File: config.mk
export PLATFORM = asap7
export DESIGN_NAME = fir_mac_seq_acc
export DESIGN_NICKNAME = d
export VERILOG_FILES = /design/src/rtl/fir_mac_seq_acc.sv
export SDC_FILE = /design/constraint.sdc
export NUM_CORES = 1
export LEC_CHECK = 0
export BUFFER_PORTS_ARGS = -buffer_cell BUFx2_ASAP7_75t_R
export CAP_MARGIN = 20
export CORE_ASPECT_RATIO = 1.4
export CORE_MARGIN = 1.2
export CORE_UTILIZATION = 62
export CORNER = WC
export DETAILED_ROUTE_END_ITERATION = 10
export PLACE_DENSITY = 0.83
export SLEW_MARGIN = 10
export SYNTH_ARGS = -nofsm -noshare
export SYNTH_HDL_FRONTEND = slang
export SYNTH_SLANG_ARGS = --single-unit
export TNS_END_PERCENT = 50
File: constraint.sdc
# times in ps, capacitances in fF
create_clock -name iClk_12M -period 7030 [get_ports iClk_12M]
set_input_delay 0 -clock iClk_12M [delete_from_list [all_inputs] [get_ports iClk_12M]]
set_output_delay 0 -clock iClk_12M [all_outputs]
set_load 1 [all_outputs]
File: src/rtl/fir_mac_seq_acc.sv
// Sequential FIR multiply-accumulate engine: one multiplier time-shared over the taps,
// with an optional symmetric pre-add, then round-half-up and saturation to the sample width.
module fir_mac_seq_acc #(
    parameter int unsigned TAPS        = 10,
    parameter int unsigned DATA_WIDTH  = 15,
    parameter int unsigned COEFF_WIDTH = 16,
    parameter int unsigned ACC_WIDTH   = 36,
    parameter int unsigned FRAC_SHIFT  = 15
) (
    input  logic                         iClk_12M,
    input  logic                         iRsn,
    input  logic                         iStart,
    input  logic                         iSymMode,
    input  logic [TAPS*DATA_WIDTH-1:0]   iDelayBus,
    input  logic [COEFF_WIDTH-1:0]       iCoeff,
    output logic [$clog2(TAPS)-1:0]      oCoeffAddr,
    output logic                         oBusy,
    output logic                         oValid,
    output logic [DATA_WIDTH-1:0]        oMac,
    output logic                         oSat
);

    localparam int unsigned CW     = $clog2(TAPS);
    localparam int unsigned PW     = DATA_WIDTH + 1 + COEFF_WIDTH;
    localparam int unsigned RW     = ACC_WIDTH + 1;
    localparam int unsigned RShAmt = (FRAC_SHIFT > 0) ? FRAC_SHIFT - 1 : 0;

    localparam logic signed [RW-1:0] RoundConst = (FRAC_SHIFT > 0) ? (RW'(1) <<< RShAmt) : '0;
    localparam logic signed [RW-1:0] MaxExt     = (RW'(1) <<< (DATA_WIDTH - 1)) - RW'(1);
    localparam logic signed [RW-1:0] MinExt     = -(RW'(1) <<< (DATA_WIDTH - 1));
    localparam logic [DATA_WIDTH-1:0] MaxOut    = {1'b0, {(DATA_WIDTH-1){1'b1}}};
    localparam logic [DATA_WIDTH-1:0] MinOut    = {1'b1, {(DATA_WIDTH-1){1'b0}}};

    typedef enum logic [1:0] {StIdle, StMac, StDone} state_e;

    state_e                        state_q;
    logic [TAPS*DATA_WIDTH-1:0]    snap_q;
    logic                          sym_q;
    logic [CW-1:0]                 count_q;
    logic signed [ACC_WIDTH-1:0]   acc_q;

    logic [CW-1:0]                 mirror_idx;
    logic [CW-1:0]                 last_idx;
    logic                          last_cycle;
    int                            idx_a;
    int                            idx_b;
    logic signed [DATA_WIDTH-1:0]  samp_a;
    logic signed [DATA_WIDTH-1:0]  samp_b;
    logic signed [DATA_WIDTH:0]    pre_sum;
    logic signed [PW-1:0]          product;
    logic signed [ACC_WIDTH-1:0]   acc_next;
    logic signed [RW-1:0]          rounded;
    logic [DATA_WIDTH-1:0]         result;
    logic                          result_sat;

    always_comb begin
        mirror_idx = CW'(TAPS - 1) - count_q;
        last_idx   = sym_q ? CW'(TAPS / 2 - 1) : CW'(TAPS - 1);
        last_cycle = (count_q == last_idx);
        idx_a      = int'(count_q);
        idx_b      = int'(mirror_idx);
        samp_a     = snap_q[idx_a*DATA_WIDTH +: DATA_WIDTH];
        // The mirrored operand is forced to zero so one adder serves both modes.
        samp_b     = sym_q ? snap_q[idx_b*DATA_WIDTH +: DATA_WIDTH] : '0;
        pre_sum    = {samp_a[DATA_WIDTH-1], samp_a} + {samp_b[DATA_WIDTH-1], samp_b};
        product    = PW'(pre_sum) * PW'($signed(iCoeff));
        acc_next   = acc_q + ACC_WIDTH'(product);
        rounded    = (RW'(acc_next) + RoundConst) >>> FRAC_SHIFT;
        result     = rounded[DATA_WIDTH-1:0];
        result_sat = 1'b0;
        if (rounded > MaxExt) begin
            result     = MaxOut;
            result_sat = 1'b1;
        end else if (rounded < MinExt) begin
            result     = MinOut;
            result_sat = 1'b1;
        end
    end

    // count returns to zero on leaving MAC, so it doubles as the coefficient address.
    assign oCoeffAddr = count_q;

    always_ff @(posedge iClk_12M or negedge iRsn) begin
        if (!iRsn) begin
            state_q <= StIdle;
            snap_q  <= '0;
            sym_q   <= 1'b0;
            count_q <= '0;
            acc_q   <= '0;
            oBusy   <= 1'b0;
            oValid  <= 1'b0;
            oMac    <= '0;
            oSat    <= 1'b0;
        end else begin
            oValid <= 1'b0;
            case (state_q)
                StIdle, StDone: begin
                    if (iStart) begin
                        snap_q  <= iDelayBus;
                        sym_q   <= iSymMode;
                        acc_q   <= '0;
                        count_q <= '0;
                        oBusy   <= 1'b1;
                        state_q <= StMac;
                    end else begin
                        state_q <= StIdle;
                    end
                end
                StMac: begin
                    acc_q <= acc_next;
                    if (last_cycle) begin
                        count_q <= '0;
                        oBusy   <= 1'b0;
                        oValid  <= 1'b1;
                        oMac    <= result;
                        oSat    <= result_sat;
                        state_q <= StDone;
                    end else begin
                        count_q <= count_q + CW'(1);
                    end
                end
                default: begin
                    state_q <= StIdle;
                    count_q <= '0;
                    oBusy   <= 1'b0;
                end
            endcase
        end
    end

endmodule

File: asap7_excerpts/config.mk
# From asap7/config.mk (excerpt)
# The design's config.mk overrides what is set with ?=.
export DONT_USE_CELLS          = *x1p*_ASAP7* *xp*_ASAP7*
export DONT_USE_CELLS          += SDF* ICG*
export IO_PLACER_H             ?= M4
export IO_PLACER_V             ?= M5
export PLACE_DENSITY ?= 0.60
export MIN_ROUTING_LAYER       ?= M2
export MIN_CLK_ROUTING_LAYER   ?= M4
export MAX_ROUTING_LAYER       ?= M7
File: asap7_excerpts/tech.lef
# From asap7/lef/asap7_tech_1x_201209.lef (excerpt)
LAYER M2
  TYPE ROUTING ;
  DIRECTION HORIZONTAL ;
  WIDTH 0.018 ;
  PITCH 0.045 0.036 ;
END M2
LAYER M3
  TYPE ROUTING ;
  DIRECTION VERTICAL ;
  PITCH 0.036 ;
  WIDTH 0.018 ;
END M3
LAYER M4
  TYPE ROUTING ;
  DIRECTION HORIZONTAL ;
  PITCH 0.048 ;
  WIDTH 0.024 ;
END M4
LAYER M5
  TYPE ROUTING ;
  DIRECTION VERTICAL ;
  PITCH 0.048 ;
  WIDTH 0.024 ;
END M5
LAYER M6
  TYPE ROUTING ;
  DIRECTION HORIZONTAL ;
  PITCH 0.064 ;
  WIDTH 0.032 ;
END M6
LAYER M7
  TYPE ROUTING ;
  DIRECTION VERTICAL ;
  PITCH 0.064 ;
  WIDTH 0.032 ;
  TYPE ROUTING ;
  DIRECTION VERTICAL ;
END M7
# From asap7/lef/asap7sc7p5t_28_R_1x_220121a.lef (excerpt)
SITE asap7sc7p5t
  CLASS CORE ;
  SIZE 0.054 BY 0.270 ;
END asap7sc7p5t
File: asap7_excerpts/setRC.tcl
# From asap7/setRC.tcl (excerpt)
# Resistance in kohm and capacitance in fF, per um of wire. Final timing uses extracted values instead.
set_layer_rc -layer M2 -resistance 4.62311E-02 -capacitance 1.84542E-01
set_layer_rc -layer M3 -resistance 3.63251E-02 -capacitance 1.53955E-01
set_layer_rc -layer M4 -resistance 2.03083E-02 -capacitance 1.89434E-01
set_layer_rc -layer M5 -resistance 1.93005E-02 -capacitance 1.71593E-01
set_layer_rc -layer M6 -resistance 1.18619E-02 -capacitance 1.76146E-01
set_layer_rc -layer M7 -resistance 1.25311E-02 -capacitance 1.47030E-01
set_wire_rc -signal -resistance 3.23151E-02 -capacitance 1.73323E-01
set_wire_rc -clock -resistance 5.13971E-02 -capacitance 1.44549E-01
File: asap7_excerpts/cells.lib
/* An excerpt, not the whole library; the values are those that the flow read. It holds, for a
   selection of cell families, the type with the most instances after synthesis (run 1). Some cells
   of the worst setup path after synthesis (run 1) are included. Some of that path's arcs have their
   delay table, with only the index points near the path's slews and loads. Of an arc's conditions,
   only those that set its delay on the path are kept. Further tables are examples, with their first
   few index points only. Units and nominal conditions, the same in each file, are given once.
   Everything else is left out. */
/* asap7/lib/NLDM/asap7sc7p5t_AO_RVT_SS_nldm_211120.lib.gz */
library (asap7sc7p5t_AO_RVT_SS_nldm_211120) {
  delay_model : table_lookup;
  capacitive_load_unit (1,ff);
  leakage_power_unit : "1pW";
  time_unit : "1ps";
  voltage_unit : "1V";
  nom_temperature : 100;
  nom_voltage : 0.63;
  operating_conditions (PVT_0P63V_100C) {
    process : 1;
    temperature : 100;
    voltage : 0.63;
  }
  lu_table_template (delay_template_7x7_x1) {
    variable_1 : input_net_transition;
    variable_2 : total_output_net_capacitance;
  }
  cell (AO21x1_ASAP7_75t_R) {
    area : 0.08748;
    leakage_power () {
      value : 1595.57;
    }
    pin (Y) {
      direction : output;
      function : "(A1 * A2) + (B)";
    }
    pin (A1) {
      direction : input;
      capacitance : 0.514506;
    }
    pin (A2) {
      direction : input;
      capacitance : 0.528252;
    }
    pin (B) {
      direction : input;
      capacitance : 0.529141;
    }
  }
  cell (AO32x1_ASAP7_75t_R) {
    area : 0.11664;
    pin (Y) {
      direction : output;
      function : "(A1 * A2 * A3) + (B1 * B2)";
      timing () {
        related_pin : "A2";
        timing_sense : positive_unate;
        timing_type : combinational;
        when : "(A1 * A3 * B1 * !B2)";
        cell_fall (delay_template_7x7_x1) {
          index_1 ("20, 40");
          index_2 ("0.72, 1.44");
          values ( \
            "45.7238, 50.9727", \
            "50.6026, 55.8392" \
          );
        }
      }
    }
    pin (A1) {
      direction : input;
      capacitance : 0.466978;
    }
    pin (A2) {
      direction : input;
      capacitance : 0.382854;
    }
    pin (A3) {
      direction : input;
      capacitance : 0.431154;
    }
    pin (B1) {
      direction : input;
      capacitance : 0.415392;
    }
    pin (B2) {
      direction : input;
      capacitance : 0.373094;
    }
  }
}
/* asap7/lib/NLDM/asap7sc7p5t_INVBUF_RVT_SS_nldm_220122.lib.gz */
library (asap7sc7p5t_INVBUF_RVT_SS_nldm_211120) {
  lu_table_template (delay_template_7x7_x1) {
    variable_1 : input_net_transition;
    variable_2 : total_output_net_capacitance;
  }
  power_lut_template (power_template_7x7_x1) {
    variable_1 : input_transition_time;
    variable_2 : total_output_net_capacitance;
  }
  cell (BUFx3_ASAP7_75t_R) {
    area : 0.08748;
    pin (Y) {
      direction : output;
      function : "A";
      timing () {
        related_pin : "A";
        timing_sense : positive_unate;
        timing_type : combinational;
        cell_rise (delay_template_7x7_x1) {
          index_1 ("10, 20");
          index_2 ("1.44, 2.88, 5.76");
          values ( \
            "23.3848, 27.1437, 33.8478", \
            "27.1431, 30.8771, 37.5719" \
          );
        }
      }
    }
    pin (A) {
      direction : input;
      capacitance : 0.587707;
    }
  }
  cell (INVx1_ASAP7_75t_R) {
    area : 0.04374;
    leakage_power () {
      value : 707.158;
    }
    pin (Y) {
      direction : output;
      function : "!A";
      internal_power () {
        related_pin : "A";
        rise_power (power_template_7x7_x1) {
          index_1 ("5, 10, 20");
          index_2 ("0.72, 1.44, 2.88");
          values ( \
            "0.0958784, 0.0973585, 0.0984107", \
            "0.0931376, 0.0952473, 0.0964876", \
            "0.0899971, 0.0914557, 0.09301" \
          );
        }
      }
    }
    pin (A) {
      direction : input;
      capacitance : 0.578766;
    }
  }
}
/* asap7/lib/NLDM/asap7sc7p5t_OA_RVT_SS_nldm_211120.lib.gz */
library (asap7sc7p5t_OA_RVT_SS_nldm_211120) {
  lu_table_template (delay_template_7x7_x1) {
    variable_1 : input_net_transition;
    variable_2 : total_output_net_capacitance;
  }
  cell (OA211x2_ASAP7_75t_R) {
    area : 0.11664;
    pin (Y) {
      direction : output;
      function : "(A1 * B * C) + (A2 * B * C)";
      timing () {
        related_pin : "C";
        timing_sense : positive_unate;
        timing_type : combinational;
        when : "(A1 * A2 * B)";
        cell_fall (delay_template_7x7_x1) {
          index_1 ("20, 40");
          index_2 ("1.44, 2.88");
          values ( \
            "60.2558, 66.5479", \
            "67.6786, 73.9354" \
          );
        }
      }
    }
    pin (A1) {
      direction : input;
      capacitance : 0.452518;
    }
    pin (A2) {
      direction : input;
      capacitance : 0.481403;
    }
    pin (B) {
      direction : input;
      capacitance : 0.364942;
    }
    pin (C) {
      direction : input;
      capacitance : 0.375156;
    }
  }
}
/* asap7/lib/NLDM/asap7sc7p5t_SEQ_RVT_SS_nldm_220123.lib */
library (asap7sc7p5t_SEQ_RVT_SS_nldm_220123) {
  lu_table_template (delay_template_7x7) {
    variable_1 : input_net_transition;
    variable_2 : total_output_net_capacitance;
  }
  cell (DFFASRHQNx1_ASAP7_75t_R) {
    area : 0.37908;
    pin (QN) {
      direction : output;
      function : "IQN";
      timing () {
        related_pin : "CLK";
        timing_sense : non_unate;
        timing_type : rising_edge;
        cell_rise (delay_template_7x7) {
          index_1 ("5, 10");
          index_2 ("0.72, 1.44, 2.88, 5.76");
          values ( \
            "75.4111, 83.5419, 97.0244, 119.339", \
            "77.2531, 85.3986, 98.8772, 121.191" \
          );
        }
      }
    }
    pin (CLK) {
      direction : input;
      capacitance : 0.433982;
    }
    pin (D) {
      direction : input;
      capacitance : 0.527811;
    }
    pin (RESETN) {
      direction : input;
      capacitance : 0.704025;
    }
    pin (SETN) {
      direction : input;
      capacitance : 1.02641;
    }
    ff (IQN,IQNN) {
      clear : "!SETN";
      clocked_on : "CLK";
      next_state : "!D";
      preset : "!RESETN";
    }
  }
}
/* asap7/lib/NLDM/asap7sc7p5t_SIMPLE_RVT_SS_nldm_211120.lib.gz */
library (asap7sc7p5t_SIMPLE_RVT_SS_nldm_211120) {
  lu_table_template (delay_template_7x7_x1) {
    variable_1 : input_net_transition;
    variable_2 : total_output_net_capacitance;
  }
  power_lut_template (power_template_7x7_x1) {
    variable_1 : input_transition_time;
    variable_2 : total_output_net_capacitance;
  }
  cell (FAx1_ASAP7_75t_R) {
    area : 0.20412;
    leakage_power () {
      value : 2874.07;
    }
    pin (CON) {
      direction : output;
      function : "(!A * !B) + (!A * !CI) + (!B * !CI)";
      internal_power () {
        related_pin : "CI";
        when : "(!A * B)";
        rise_power (power_template_7x7_x1) {
          index_1 ("5, 10, 20");
          index_2 ("0.72, 1.44, 2.88");
          values ( \
            "0.164031, 0.164615, 0.165384", \
            "0.163031, 0.16404, 0.165001", \
            "0.160491, 0.161748, 0.163279" \
          );
        }
      }
    }
    pin (SN) {
      direction : output;
      function : "(A * B * !CI) + (A * !B * CI) + (!A * B * CI) + (!A * !B * !CI)";
    }
    pin (A) {
      direction : input;
      capacitance : 1.68142;
    }
    pin (B) {
      direction : input;
      capacitance : 1.83977;
    }
    pin (CI) {
      direction : input;
      capacitance : 1.3961;
    }
  }
  cell (MAJx2_ASAP7_75t_R) {
    area : 0.13122;
    pin (Y) {
      direction : output;
      function : "(A * B) + (A * C) + (B * C)";
      timing () {
        related_pin : "A";
        timing_sense : positive_unate;
        timing_type : combinational;
        when : "(!B * C)";
        cell_rise (delay_template_7x7_x1) {
          index_1 ("40, 80");
          index_2 ("1.44, 2.88");
          values ( \
            "43.162, 48.9502", \
            "53.6723, 59.6099" \
          );
        }
      }
    }
    pin (A) {
      direction : input;
      capacitance : 0.55588;
    }
    pin (B) {
      direction : input;
      capacitance : 1.04623;
    }
    pin (C) {
      direction : input;
      capacitance : 0.882621;
    }
  }
  cell (NAND2x1_ASAP7_75t_R) {
    area : 0.08748;
    pin (Y) {
      direction : output;
      function : "(!A) + (!B)";
      timing () {
        related_pin : "A";
        timing_sense : negative_unate;
        timing_type : combinational;
        cell_rise (delay_template_7x7_x1) {
          index_1 ("20, 40");
          index_2 ("0.72, 1.44, 2.88");
          values ( \
            "20.3222, 25.1208, 34.5319", \
            "27.0473, 32.5429, 42.1174" \
          );
        }
      }
    }
    pin (A) {
      direction : input;
      capacitance : 0.924899;
    }
    pin (B) {
      direction : input;
      capacitance : 0.924444;
    }
  }
  cell (OR3x1_ASAP7_75t_R) {
    area : 0.08748;
    pin (Y) {
      direction : output;
      function : "(A) + (B) + (C)";
      timing () {
        related_pin : "B";
        timing_sense : positive_unate;
        timing_type : combinational;
        cell_fall (delay_template_7x7_x1) {
          index_1 ("10, 20, 40");
          index_2 ("1.44, 2.88");
          values ( \
            "49.032, 58.0555", \
            "51.1394, 60.1678", \
            "55.5064, 64.4964" \
          );
        }
      }
    }
    pin (A) {
      direction : input;
      capacitance : 0.549179;
    }
    pin (B) {
      direction : input;
      capacitance : 0.510903;
    }
    pin (C) {
      direction : input;
      capacitance : 0.511424;
    }
  }
}
Cells and area after synthesis (run 1), for the excerpt's cell types
- cells by type (library cell ; number ; area of all instances (um^2)):
    INVx1 ; 602 ; 26.331
    FAx1 ; 287 ; 58.582
    AO21x1 ; 282 ; 24.669
    NAND2x1 ; 241 ; 21.083
    DFFASRHQNx1 ; 211 ; 79.986
    OA211x2 ; 106 ; 12.364
    MAJx2 ; 68 ; 8.923
    OR3x1 ; 60 ; 5.249
    AO32x1 ; 31 ; 3.616
    BUFx3 ; 16 ; 1.400
    types not in the excerpt (34) ; 1226 ; 129.529
    total ; 3130 ; 371.732

Cell delays on the worst setup path before layout (run 1)
Ideal clock, no wire load.
- path type: register to register
- clock arrival at the launching flip-flop: 0.0 ps
- arcs (library cell ; timing arc ; edge in and out ; input slew (ps) ; output load (fF) ; arc delay (ps)):
    DFFASRHQNx1 ; CLK to QN ; rise to rise ; 0.0 ; 2.49 ; 91.5
    INVx1 ; A to Y ; rise to fall ; 56.6 ; 0.94 ; 22.6
    BUFx2 ; A to Y ; fall to fall ; 23.4 ; 4.34 ; 42.8
    OA211x2 ; C to Y ; fall to fall ; 28.8 ; 0.51 ; 59.5
    OR3x1 ; B to Y ; fall to fall ; 19.7 ; 2.01 ; 54.7
    AO32x1 ; A2 to Y ; fall to fall ; 31.5 ; 0.59 ; 47.6
    BUFx3 ; A to Y ; fall to fall ; 17.4 ; 5.64 ; 38.0
    NAND2x1 ; A to Y ; fall to rise ; 26.1 ; 1.68 ; 29.0
    FAx1 ; A to CON ; rise to fall ; 46.3 ; 2.36 ; 47.1
    INVx1 ; A to Y ; fall to rise ; 65.3 ; 2.17 ; 39.0
    MAJx2 ; A to Y ; rise to rise ; 47.6 ; 0.58 ; 41.7
    INVx1 ; A to Y ; rise to fall ; 14.8 ; 0.88 ; 12.4
    [31 not listed] ; - ; - ; - ; - ; -
    INVx1 ; A to Y ; fall to rise ; 18.3 ; 1.60 ; 20.4
    AOI211x1 ; B to Y ; rise to fall ; 27.8 ; 0.45 ; 17.4
    AO221x1 ; C to Y ; fall to fall ; 31.6 ; 1.67 ; 57.5
    OR3x1 ; C to Y ; fall to fall ; 28.6 ; 1.38 ; 52.9
    OR5x1 ; A to Y ; fall to fall ; 25.5 ; 2.80 ; 79.6
    OR4x1 ; D to Y ; fall to fall ; 48.3 ; 1.49 ; 70.8
    OR5x1 ; D to Y ; fall to fall ; 30.7 ; 3.07 ; 93.8
    OA21x2 ; A2 to Y ; fall to fall ; 50.7 ; 1.02 ; 47.7
    OAI21x1 ; A1 to Y ; fall to rise ; 16.5 ; 2.98 ; 33.1
    BUFx6f ; A to Y ; rise to rise ; 55.5 ; 4.48 ; 38.4
    AO32x1 ; A1 to Y ; rise to rise ; 18.4 ; 0.59 ; 35.3
    BUFx3 ; A to Y ; rise to rise ; 19.8 ; 0.53 ; 24.7
- arrival: 2602.8 ps
- data required time: 6997.0 ps
- path slack: 4394.2 ps

==> impl_metrics.ini, run 1 <==
[flow_run]
maxCapViolCount = 0

[worst_setup_path]
cp.required_ps = 7112
path_class = register to register
worstSetupStartpointType = register
critPathSlowestCell = FAx1
crit_arrival_ps = 3085
crit_top_cell = MAJx2
max_stage_delay_ps = 157
endpoint_kind = register
cp_max_fo = 76

[clock_network]
clock_path_buffers = 3
cts.sinks = 211
clk_latency_ps = 121
path_clk_slew_ps = 24
cts_max_level = 1
root_buffer = BUFx8
cts_buffers = 13
cts_tree = built

[timing]
fin_setup_tns_ps = 0
finalHoldViolCount = 1
relSlewSlack_pct = 13.28
fin_skew_ps = 12.48
finalMaxSlewViolations = 0
fin_crit_ps = 3002
fmaxAchievable_ghz = 0.3331
finalCritPeriodShare_pct = 42.71
whs_ps = -2.794
worst_slew_pin_slew_ps = 277.5
setup_viol = 0
rsz0062_at_grt = no

[routing]
viasPerCell = 7.544
wl_per_cell_um = 2.441
via_count = 30890
drt_iter0_drc = 820
drt-total-wl_mm = 9.995
drc = 0
ant_nets = 0
drtPass1Iterations = 4

[logic_synthesis]
synthCells = 3130
syn_area_sq_um = 371.7
yosysUniqueCellTypes = 44
yosysWarnings = 1
yosysSeqAreaShare_pct = 21.52
synth_area_per_cell_sq_um = 0.1188
synth-seq-cells = 211

[final_layout]
drive_gt1_share_pct = 38.45
nNetsFinal = 4333
area_delta_synth_final_pct = 15.61
ff_latch_area_sq_um = 79.99
post-route-util_pct = 72.80
fill_cells = 2484
multiInputGateArea_sq_um = 249.6
antenna_cells = 0

[floorplanning]
fp.dieW_um = 23.09
fp.dieH_um = 31.37
io_pins = 192
coreArea_sq_um = 590.4
initial_utilization_pct = 62.97
rows = 106
die_area_sq_um = 724.5

[placement]
gp_congestion = 0.6269
place_hpwl_mm = 6.921
portBuffers = 191

[global_routing]
grt_max_degree = 103
grt_pass1_vias = 29710
grt_pass1_wl_mm = 15.57
grt_util_all_layers_pct = 16.39
gr-total-overflow = 0

[outcome]
status = finished, violations left
violations = negative hold slack

[hold_path]
min_path_type = input port to async pin
sequential cells by signal (all words and copies together), names as in the netlist:
signal	count
oSat	1
acc_q	36
oCoeffAddr	4
sym_q	1
oMac	15
oBusy	1
snap_q	150
oValid	1
state_q	2
repair_timing:
item,in CTS,in global routing
setup buffers,0,0
endpoints found under the hold margin,232,0
hold buffers,501,0
worst paths after layout:
check / start / to / slack [ps] / depth (start not counted)
setup reg to reg: oCoeffAddr[0] / oMac[7] / 4028 / 48
hold reg to reg: acc_q[7] / acc_q[7] / 84 / 1
max in group asynchronous: iRsn / acc_q[23] / 6928 / 5
setup / recovery: oCoeffAddr[0] / oMac[7] / 4028 / 48
min in group iClk_12M: iCoeff[0] / acc_q[0] / 7 / 4
hold / removal: iRsn / snap_q[30] / -3 / 5
synth_stat cells (all sizes together):
master / number / area, sq um
INV: 604 / 26.45
FA: 287 / 58.58
AO21: 282 / 24.67
NAND2: 241 / 21.08
DFFASRHQN: 211 / 79.99
AND2: 210 / 18.43
BUF: 204 / 15.63
AND3: 168 / 14.70
NOR2: 141 / 12.33
XNOR2: 138 / 22.16
OA211: 106 / 12.36
OA21: 94 / 9.594
MAJ: 68 / 8.923
OR3: 60 / 5.249
XOR2: 60 / 9.623
OR2: 52 / 4.549
AO32: 31 / 3.616
OAI22: 31 / 4.520
AOI21: 27 / 3.149
OAI21: 21 / 2.449
AND4: 18 / 1.837
AO221: 16 / 2.333
OR4: 11 / 1.123
OA31: 6 / 1.312
AO22: 5 / 0.6561
NAND3: 5 / 0.8019
AND5: 4 / 0.4666
AO211: 4 / 0.9331
AOI221: 4 / 0.8165
NOR3: 4 / 0.6415
AO31: 3 / 0.6998
AOI211: 3 / 0.5249
AOI22: 3 / 0.4374
OR5: 3 / 0.3499
OA22: 2 / 0.2916
OA221: 1 / 0.2333
OA222: 1 / 0.1750
TIEHI: 1 / 0.04374
routing by layer:
layer	GRT usage [%]	wire [um]	vias to the layer above
M7	0	2	-
M6	0	0	2
M5	4.890	468	4
M4	3.023	1348	334
M3	38.74	5642	3155
M2	32.03	2532	16810
M1	-	-	10590
critical path: cells and delay by family (launching register included):
family,cells,cell delay [ps]
compound gates,13,651
simple gates,7,506
buf+inv,11,636
flops,1,83
fa+ha+maj,17,1037
placed cells by master, fill, tap and decap left out, drive strengths merged, types with 4 or more instances in the layout:
master	n
AND2	210
AND3	168
AND4	18
AND5	4
AO21	282
AO211	4
AO22	5
AO221	16
AO32	31
AOI21	27
AOI221	4
BUF	742
DFFASRHQN	211
FA	287
INV	609
MAJ	68
NAND2	241
NAND3	5
NOR2	141
NOR3	4
OA21	94
OA211	106
OA31	6
OAI21	21
OAI22	31
OR2	52
OR3	60
OR4	11
TIEHI	211
XNOR2	138
XOR2	60
layout make-up:
type,count,share of cell area (%)
tie cells,211,2.147
clock inverters,5,0.1187
repair buffers,725,12.45
well taps,212,1.438
inverters,604,6.154
multi-input cells,2110,58.09
clock buffers,17,0.9974
flip-flops and latches,211,18.61
cells by family (layout without fill, tap and decap cells):
kind of cell	count (synthesis)	in the layout	share of synthesized area [%]
AO/OA/AOI/OAI	640	640	18.50
AND/OR/NAND/NOR	917	917	21.94
XOR/XNOR	198	198	8.550
adder cells (fa/ha/maj)	355	355	18.16
flip-flops	211	211	21.52
buffers and inverters	808	1351	11.32
other	1	211	0.01177
through the flow:
| stage | setup WS, ps | hold WS [ps] | cell area (sq um) | std cells |
|---|---|---|---|---|
| floorplan | 4394 | -28.25 | 380.9 | 3340 |
| global placement | 4138 | 31.14 | 388.2 | 3570 |
| detailed placement | 4072 | 36.36 | 388.2 | 3570 |
| CTS | 4066 | 3.626 | 429.6 | 4093 |
| global route | 3923 | 7.448 | 429.8 | 4095 |
| finish | 4028 | -2.794 | 429.8 | 4095 |
Power of run 1 is left out: the tool's default activity adds up to more than one toggle a clock period on the data nets, which glitch-free logic cannot reach.
==> run 2, diff against run 1 <==
- CORE_UTILIZATION: 62 -> 57
- PLACE_DENSITY: 0.83 -> 0.81
- clock period: 7030 -> 2410 ps (I/O delays scaled with it)
==> run 2 against run 1 <==
The run ends with negative setup slack unresolved. Setup slack lost 4100 ps. Cell area up 3.8%. Count of clock-buffer cells in the layout increased by 1. Utilization shrank 3.6 points. Die area grew 8.0%. Via count grew 1.7%. Critical path depth up 3. Register-to-register slack got worse by 4100 ps. Maximum frequency rose by 23%. Highest routed layer unchanged. Clock skew is 0.37 ps higher. Hold slack improved by 6.3 ps. Flip-flop and latch count unchanged.
==> impl_metrics.ini, run 2 (synthesis results as in run 1) <==
[outcome]
status = finished, violations left
violations = negative setup slack

[global_routing]
grt_util_all_layers_pct = 14.66
grt_pass1_wl_mm = 15.20
grt_pass1_vias = 29770
grt_max_degree = 99
gr-total-overflow = 0

[worst_setup_path]
r2r-end = oMac[7]
r2r-start = oCoeffAddr[0]
crit_top_cell = MAJx2
r2r_slack_ps = -37
path_class = register to register
critPathSlowestCell = DFFASRHQNx1
endpoint_kind = register
worstSetupStartpointType = register
cp.required_ps = 2496
path_delay_family = adder cells
crit_buf_inv = 14
cp_max_fo = 7
max_stage_delay_ps = 123
crit_arrival_ps = 2534
rr_worst_depth = 51

[final_layout]
drive_gt1_share_pct = 41.33
antenna_cells = 0
top_register = snap_q
final_common_cell = BUFx2
nNetsFinal = 4509
final_area_sq_um = 445.9
top_regs = snap_q (150), acc_q (36), oMac (15)
area_delta_synth_final_pct = 19.96
largest_reg_flops = 150
layout_common_cells = BUFx2 (841), INVx1 (599), FAx1 (287)

[timing]
relSlewSlack_pct = 13.58
worst_slew_pin_slew_ps = 276.5
fin_skew_ps = 12.85
finalHoldViolCount = 0
timing.final.ws_setup_ps = -37.33
setup_viol = 16
finalCritPeriodShare_pct = 101.5
fin_crit_ps = 2447
finalMaxSlewViolations = 0
rsz0062_at_grt = yes
fmaxAchievable_ghz = 0.4086

[routing]
wl_per_cell_um = 2.267
via_count = 31430
drc = 0
drt-total-wl_mm = 9.707
drtPass1Iterations = 4
drt_iter0_drc = 868
m2_length_mm = 2.634
ant_nets = 0
routed.top_layer = M7
viasPerCell = 7.340
routed-wl-m3_mm = 5.516
dr_wl_m4_mm = 1.195

[hold_path]
min_path_type = input port to register
holdPathStages = 6
hold_path_end = snap_q[46]
min-delay-start = iDelayBus[46]

[clock_network]
root_buffer = BUFx8
clk_latency_ps = 123
path_clk_slew_ps = 30
cts_buffers = 14
cts_max_level = 1
cts.sinks = 211
cts_tree = built
clock_path_buffers = 3

[floorplanning]
coreArea_sq_um = 644.1
rows = 111
fp.dieW_um = 23.98
fp.dieH_um = 32.62
io_pins = 192
initial_utilization_pct = 57.71
die_area_sq_um = 782.2

[flow_run]
maxCapViolCount = 0

[placement]
place_hpwl_mm = 6.735
placed_area_sq_um = 398.0
portBuffers = 191
gp_congestion = 0.6030
==> run 2: cell types whose count changed in the layout (fill, tap and decap cells not counted), moves of 3 or more <==
| cell | delta |
|---|---|
| BUFx6f | +9 |
| INVx1 | -3 |
| BUFx3 | +31 |
| BUFx4f | +3 |
| BUFx2 | +130 |
| NAND2x2 | +3 |
| NAND2x1 | -3 |
==> run 2: worst max-delay path by stage <==
stage | from | to | slack [ps] | depth (start not counted)
final | oCoeffAddr[0] | oMac[7] | -37 | 51
after global routing | oCoeffAddr[0] | oMac[7] | -106 | 51
after CTS | oCoeffAddr[0] | oMac[11] | -3 | 47
after detailed placement | oCoeffAddr[0] | oMac[13] | -73 | 47
after global placement | oCoeffAddr[0] | oMac[13] | -45 | 49
after floorplan | oCoeffAddr[1] | oMac[13] | -180 | 52
==> run 2: worst register-to-register path: cells and delay by family (launching register included) <==
| family | cells | stage delay, ps |
|---|---|---|
| adder cells (fa/ha/maj) | 18 | 1000 |
| AO/OA/AOI/OAI | 12 | 473 |
| buffers and inverters | 14 | 448 |
| AND/OR/NAND/NOR | 7 | 369 |
| flip-flops | 1 | 123 |
==> run 2: cell type report <==
class / instances / area, sq um
inverter: 604 / 26.51
sequential: 211 / 79.99
fill: 2814 / 198.2
tie: 211 / 9.229
tap: 222 / 6.474
timing repair buffer: 900 / 67.52
multi-input combinational: 2110 / 249.9
clock inverter: 6 / 1.443
clock buffer: 18 / 4.855
==> run 2: repair_timing <==
action,4_1_cts,5_1_grt
pin swaps,52,18
cloned,3,0
hold endpoints to repair,243,0
hold buffers,503,0
setup endpoints to repair,16,17
setup buffers,43,8
==> run 2: layer usage <==
| layer | up-vias | GRT usage (%) |
|---|---|---|
| M7 | - | 0.3600 |
| M6 | 4 | 0 |
| M5 | 6 | 3.020 |
| M4 | 297 | 2.343 |
| M3 | 2944 | 35.52 |
| M2 | 17240 | 29.16 |
| M1 | 10940 | - |
==> run 2: per-stage QoR <==
stage	hold WS, ps	utilization [%]	cells	setup slack (ps)	TNS, ps
detailed placement	18.69	61.79	3701	-73.43	-1108
global placement	17.00	61.79	3701	-44.68	-652.1
CTS	0.0007355	69.10	4274	-3.195	-17.48
floorplan	-28.25	-	3340	-179.8	-2604
global route	1.596	69.23	4282	-106.5	-1579
finish	3.488	69.23	4282	-37.33	-492.5
Power of run 2 is left out for the same reason.
==> run 3, diff against run 2 <==
- TNS_END_PERCENT: 50 -> 20
==> run 3 against run 2 <==
Critical path type unchanged. Setup slack lost 2.7 ps. The flow still finishes with violations (negative setup slack). Cell area is essentially flat. Routed wire length grew 2.1%. Die area is the same. Sequential share of layout area is essentially flat. First-iteration DRC count shrank 3.5%. Global-route usage grew 0.27 points. Maximum frequency shrank 0.11%. Hold slack gained 3.0 ps. Critical path depth is the same.
==> impl_metrics.ini, run 3 (synthesis results as in run 1) <==
[floorplanning]
fp.dieW_um = 23.98
fp.dieH_um = 32.62
coreArea_sq_um = 644.1
io_pins = 192
rows = 111
die_area_sq_um = 782.2
initial_utilization_pct = 57.71

[worst_setup_path]
crit_arrival_ps = 2537
critPathSlowestCell = DFFASRHQNx1
path_class = register to register
endpoint_kind = register
crit_top_cell = MAJx2
rr_worst_depth = 51
cp.required_ps = 2497
worstSetupStartpointType = register
cp_max_fo = 7
max_stage_delay_ps = 120

[clock_network]
clock_path_buffers = 3
cts_tree = built
cts_buffers = 13
cts_max_level = 1
path_clk_slew_ps = 26
clk_latency_ps = 123
root_buffer = BUFx8
cts.sinks = 211

[final_layout]
nNetsFinal = 4526
top_register = snap_q
largest_reg_flops = 150
drive_gt1_share_pct = 41.58
final_common_cell = BUFx2
area_delta_synth_final_pct = 19.93
fin_cells = 4298
antenna_cells = 0
layout_common_cells = BUFx2 (867), INVx1 (598), FAx1 (287)
top_regs = snap_q (150), acc_q (36), oMac (15)

[timing]
fmaxAchievable_ghz = 0.4082
fin_setup_tns_ps = -532.2
finalMaxSlewViolations = 0
worst_slew_pin_slew_ps = 276.6
fin_crit_ps = 2450
timing.final.ws_setup_ps = -39.99
relSlewSlack_pct = 13.57
finalHoldViolCount = 0
fin_skew_ps = 12.04
finalCritPeriodShare_pct = 101.7
rsz0062_at_grt = yes
setup_viol = 16
whs_ps = 6.445

[routing]
via_count = 31560
drt-total-wl_mm = 9.906
ant_nets = 0
drc = 0
drt_iter0_drc = 838
drtPass1Iterations = 4
viasPerCell = 7.344
wl_per_cell_um = 2.305

[global_routing]
grt_pass1_wl_mm = 15.45
grt_util_all_layers_pct = 14.93
grt_pass1_vias = 30140
grt_max_degree = 115
gr-total-overflow = 0

[flow_run]
maxCapViolCount = 0

[placement]
place_hpwl_mm = 6.790
gp_congestion = 0.6045
dp_slack_ps = -124.5
placedCellCount = 3720
portBuffers = 191

[hold_path]
min_path_type = input port to register
holdPathStages = 6

[outcome]
status = finished, violations left
violations = negative setup slack
run 3: per-stage QoR:
step	utilization (%)	cell area (sq um)
after floorplan	-	381.3
after global placement	62.00	399.4
after detailed placement	62.00	399.4
after CTS	69.00	444.4
after global routing	69.21	445.8
final	69.21	445.8
run 3: path summary, 6_finish.rpt:
path	start	endpoint	slack (ps)
setup / recovery	oCoeffAddr[0]	oMac[11]	-40
hold / removal	iDelayBus[103]	snap_q[103]	6
setup reg to reg	oCoeffAddr[0]	oMac[11]	-40
hold reg to reg	acc_q[10]	acc_q[10]	83
max in group asynchronous	iRsn	oMac[12]	2284
min in group asynchronous	iRsn	snap_q[30]	19
run 3: final cells by class:
type,count,area (sq um)
Clock buffer,14,3.907
Clock inverter,8,1.094
Fill cell,2863,198.3
Inverter,604,26.54
Multi-Input combinational cell,2110,249.9
Sequential cell,211,79.99
Tap cell,222,6.474
Tie cell,211,9.229
Timing Repair Buffer,918,68.64
run 3: metal layers:
metal	GRT usage (%)	vias up	share of wire (%)	routed length, um
M7	0.09881	-	0.081	8
M6	0	4	0	0
M5	3.557	6	3.6	358
M4	2.309	289	12	1220
M3	36.08	2918	57	5683
M2	29.59	17380	27	2635
M1	-	10970	-	-
run 3: what timing repair did:
action	4_1_cts	5_1_grt
setup endpoints to repair	16	17
pin swaps	49	29
gates cloned	4	0
hold buffers	506	1
setup buffers	31	15
endpoints found under the hold margin	243	1
run 3: worst max-delay path, delay by kind of cell (launching register included):
family                   cells  cell delay (ps)
AO/OA/AOI/OAI               12              472
adder cells (fa/ha/maj)     18             1010
buffers and inverters       12              383
flip-flops                   1              120
AND/OR/NAND/NOR              9              424
Power of run 3 is left out for the same reason.
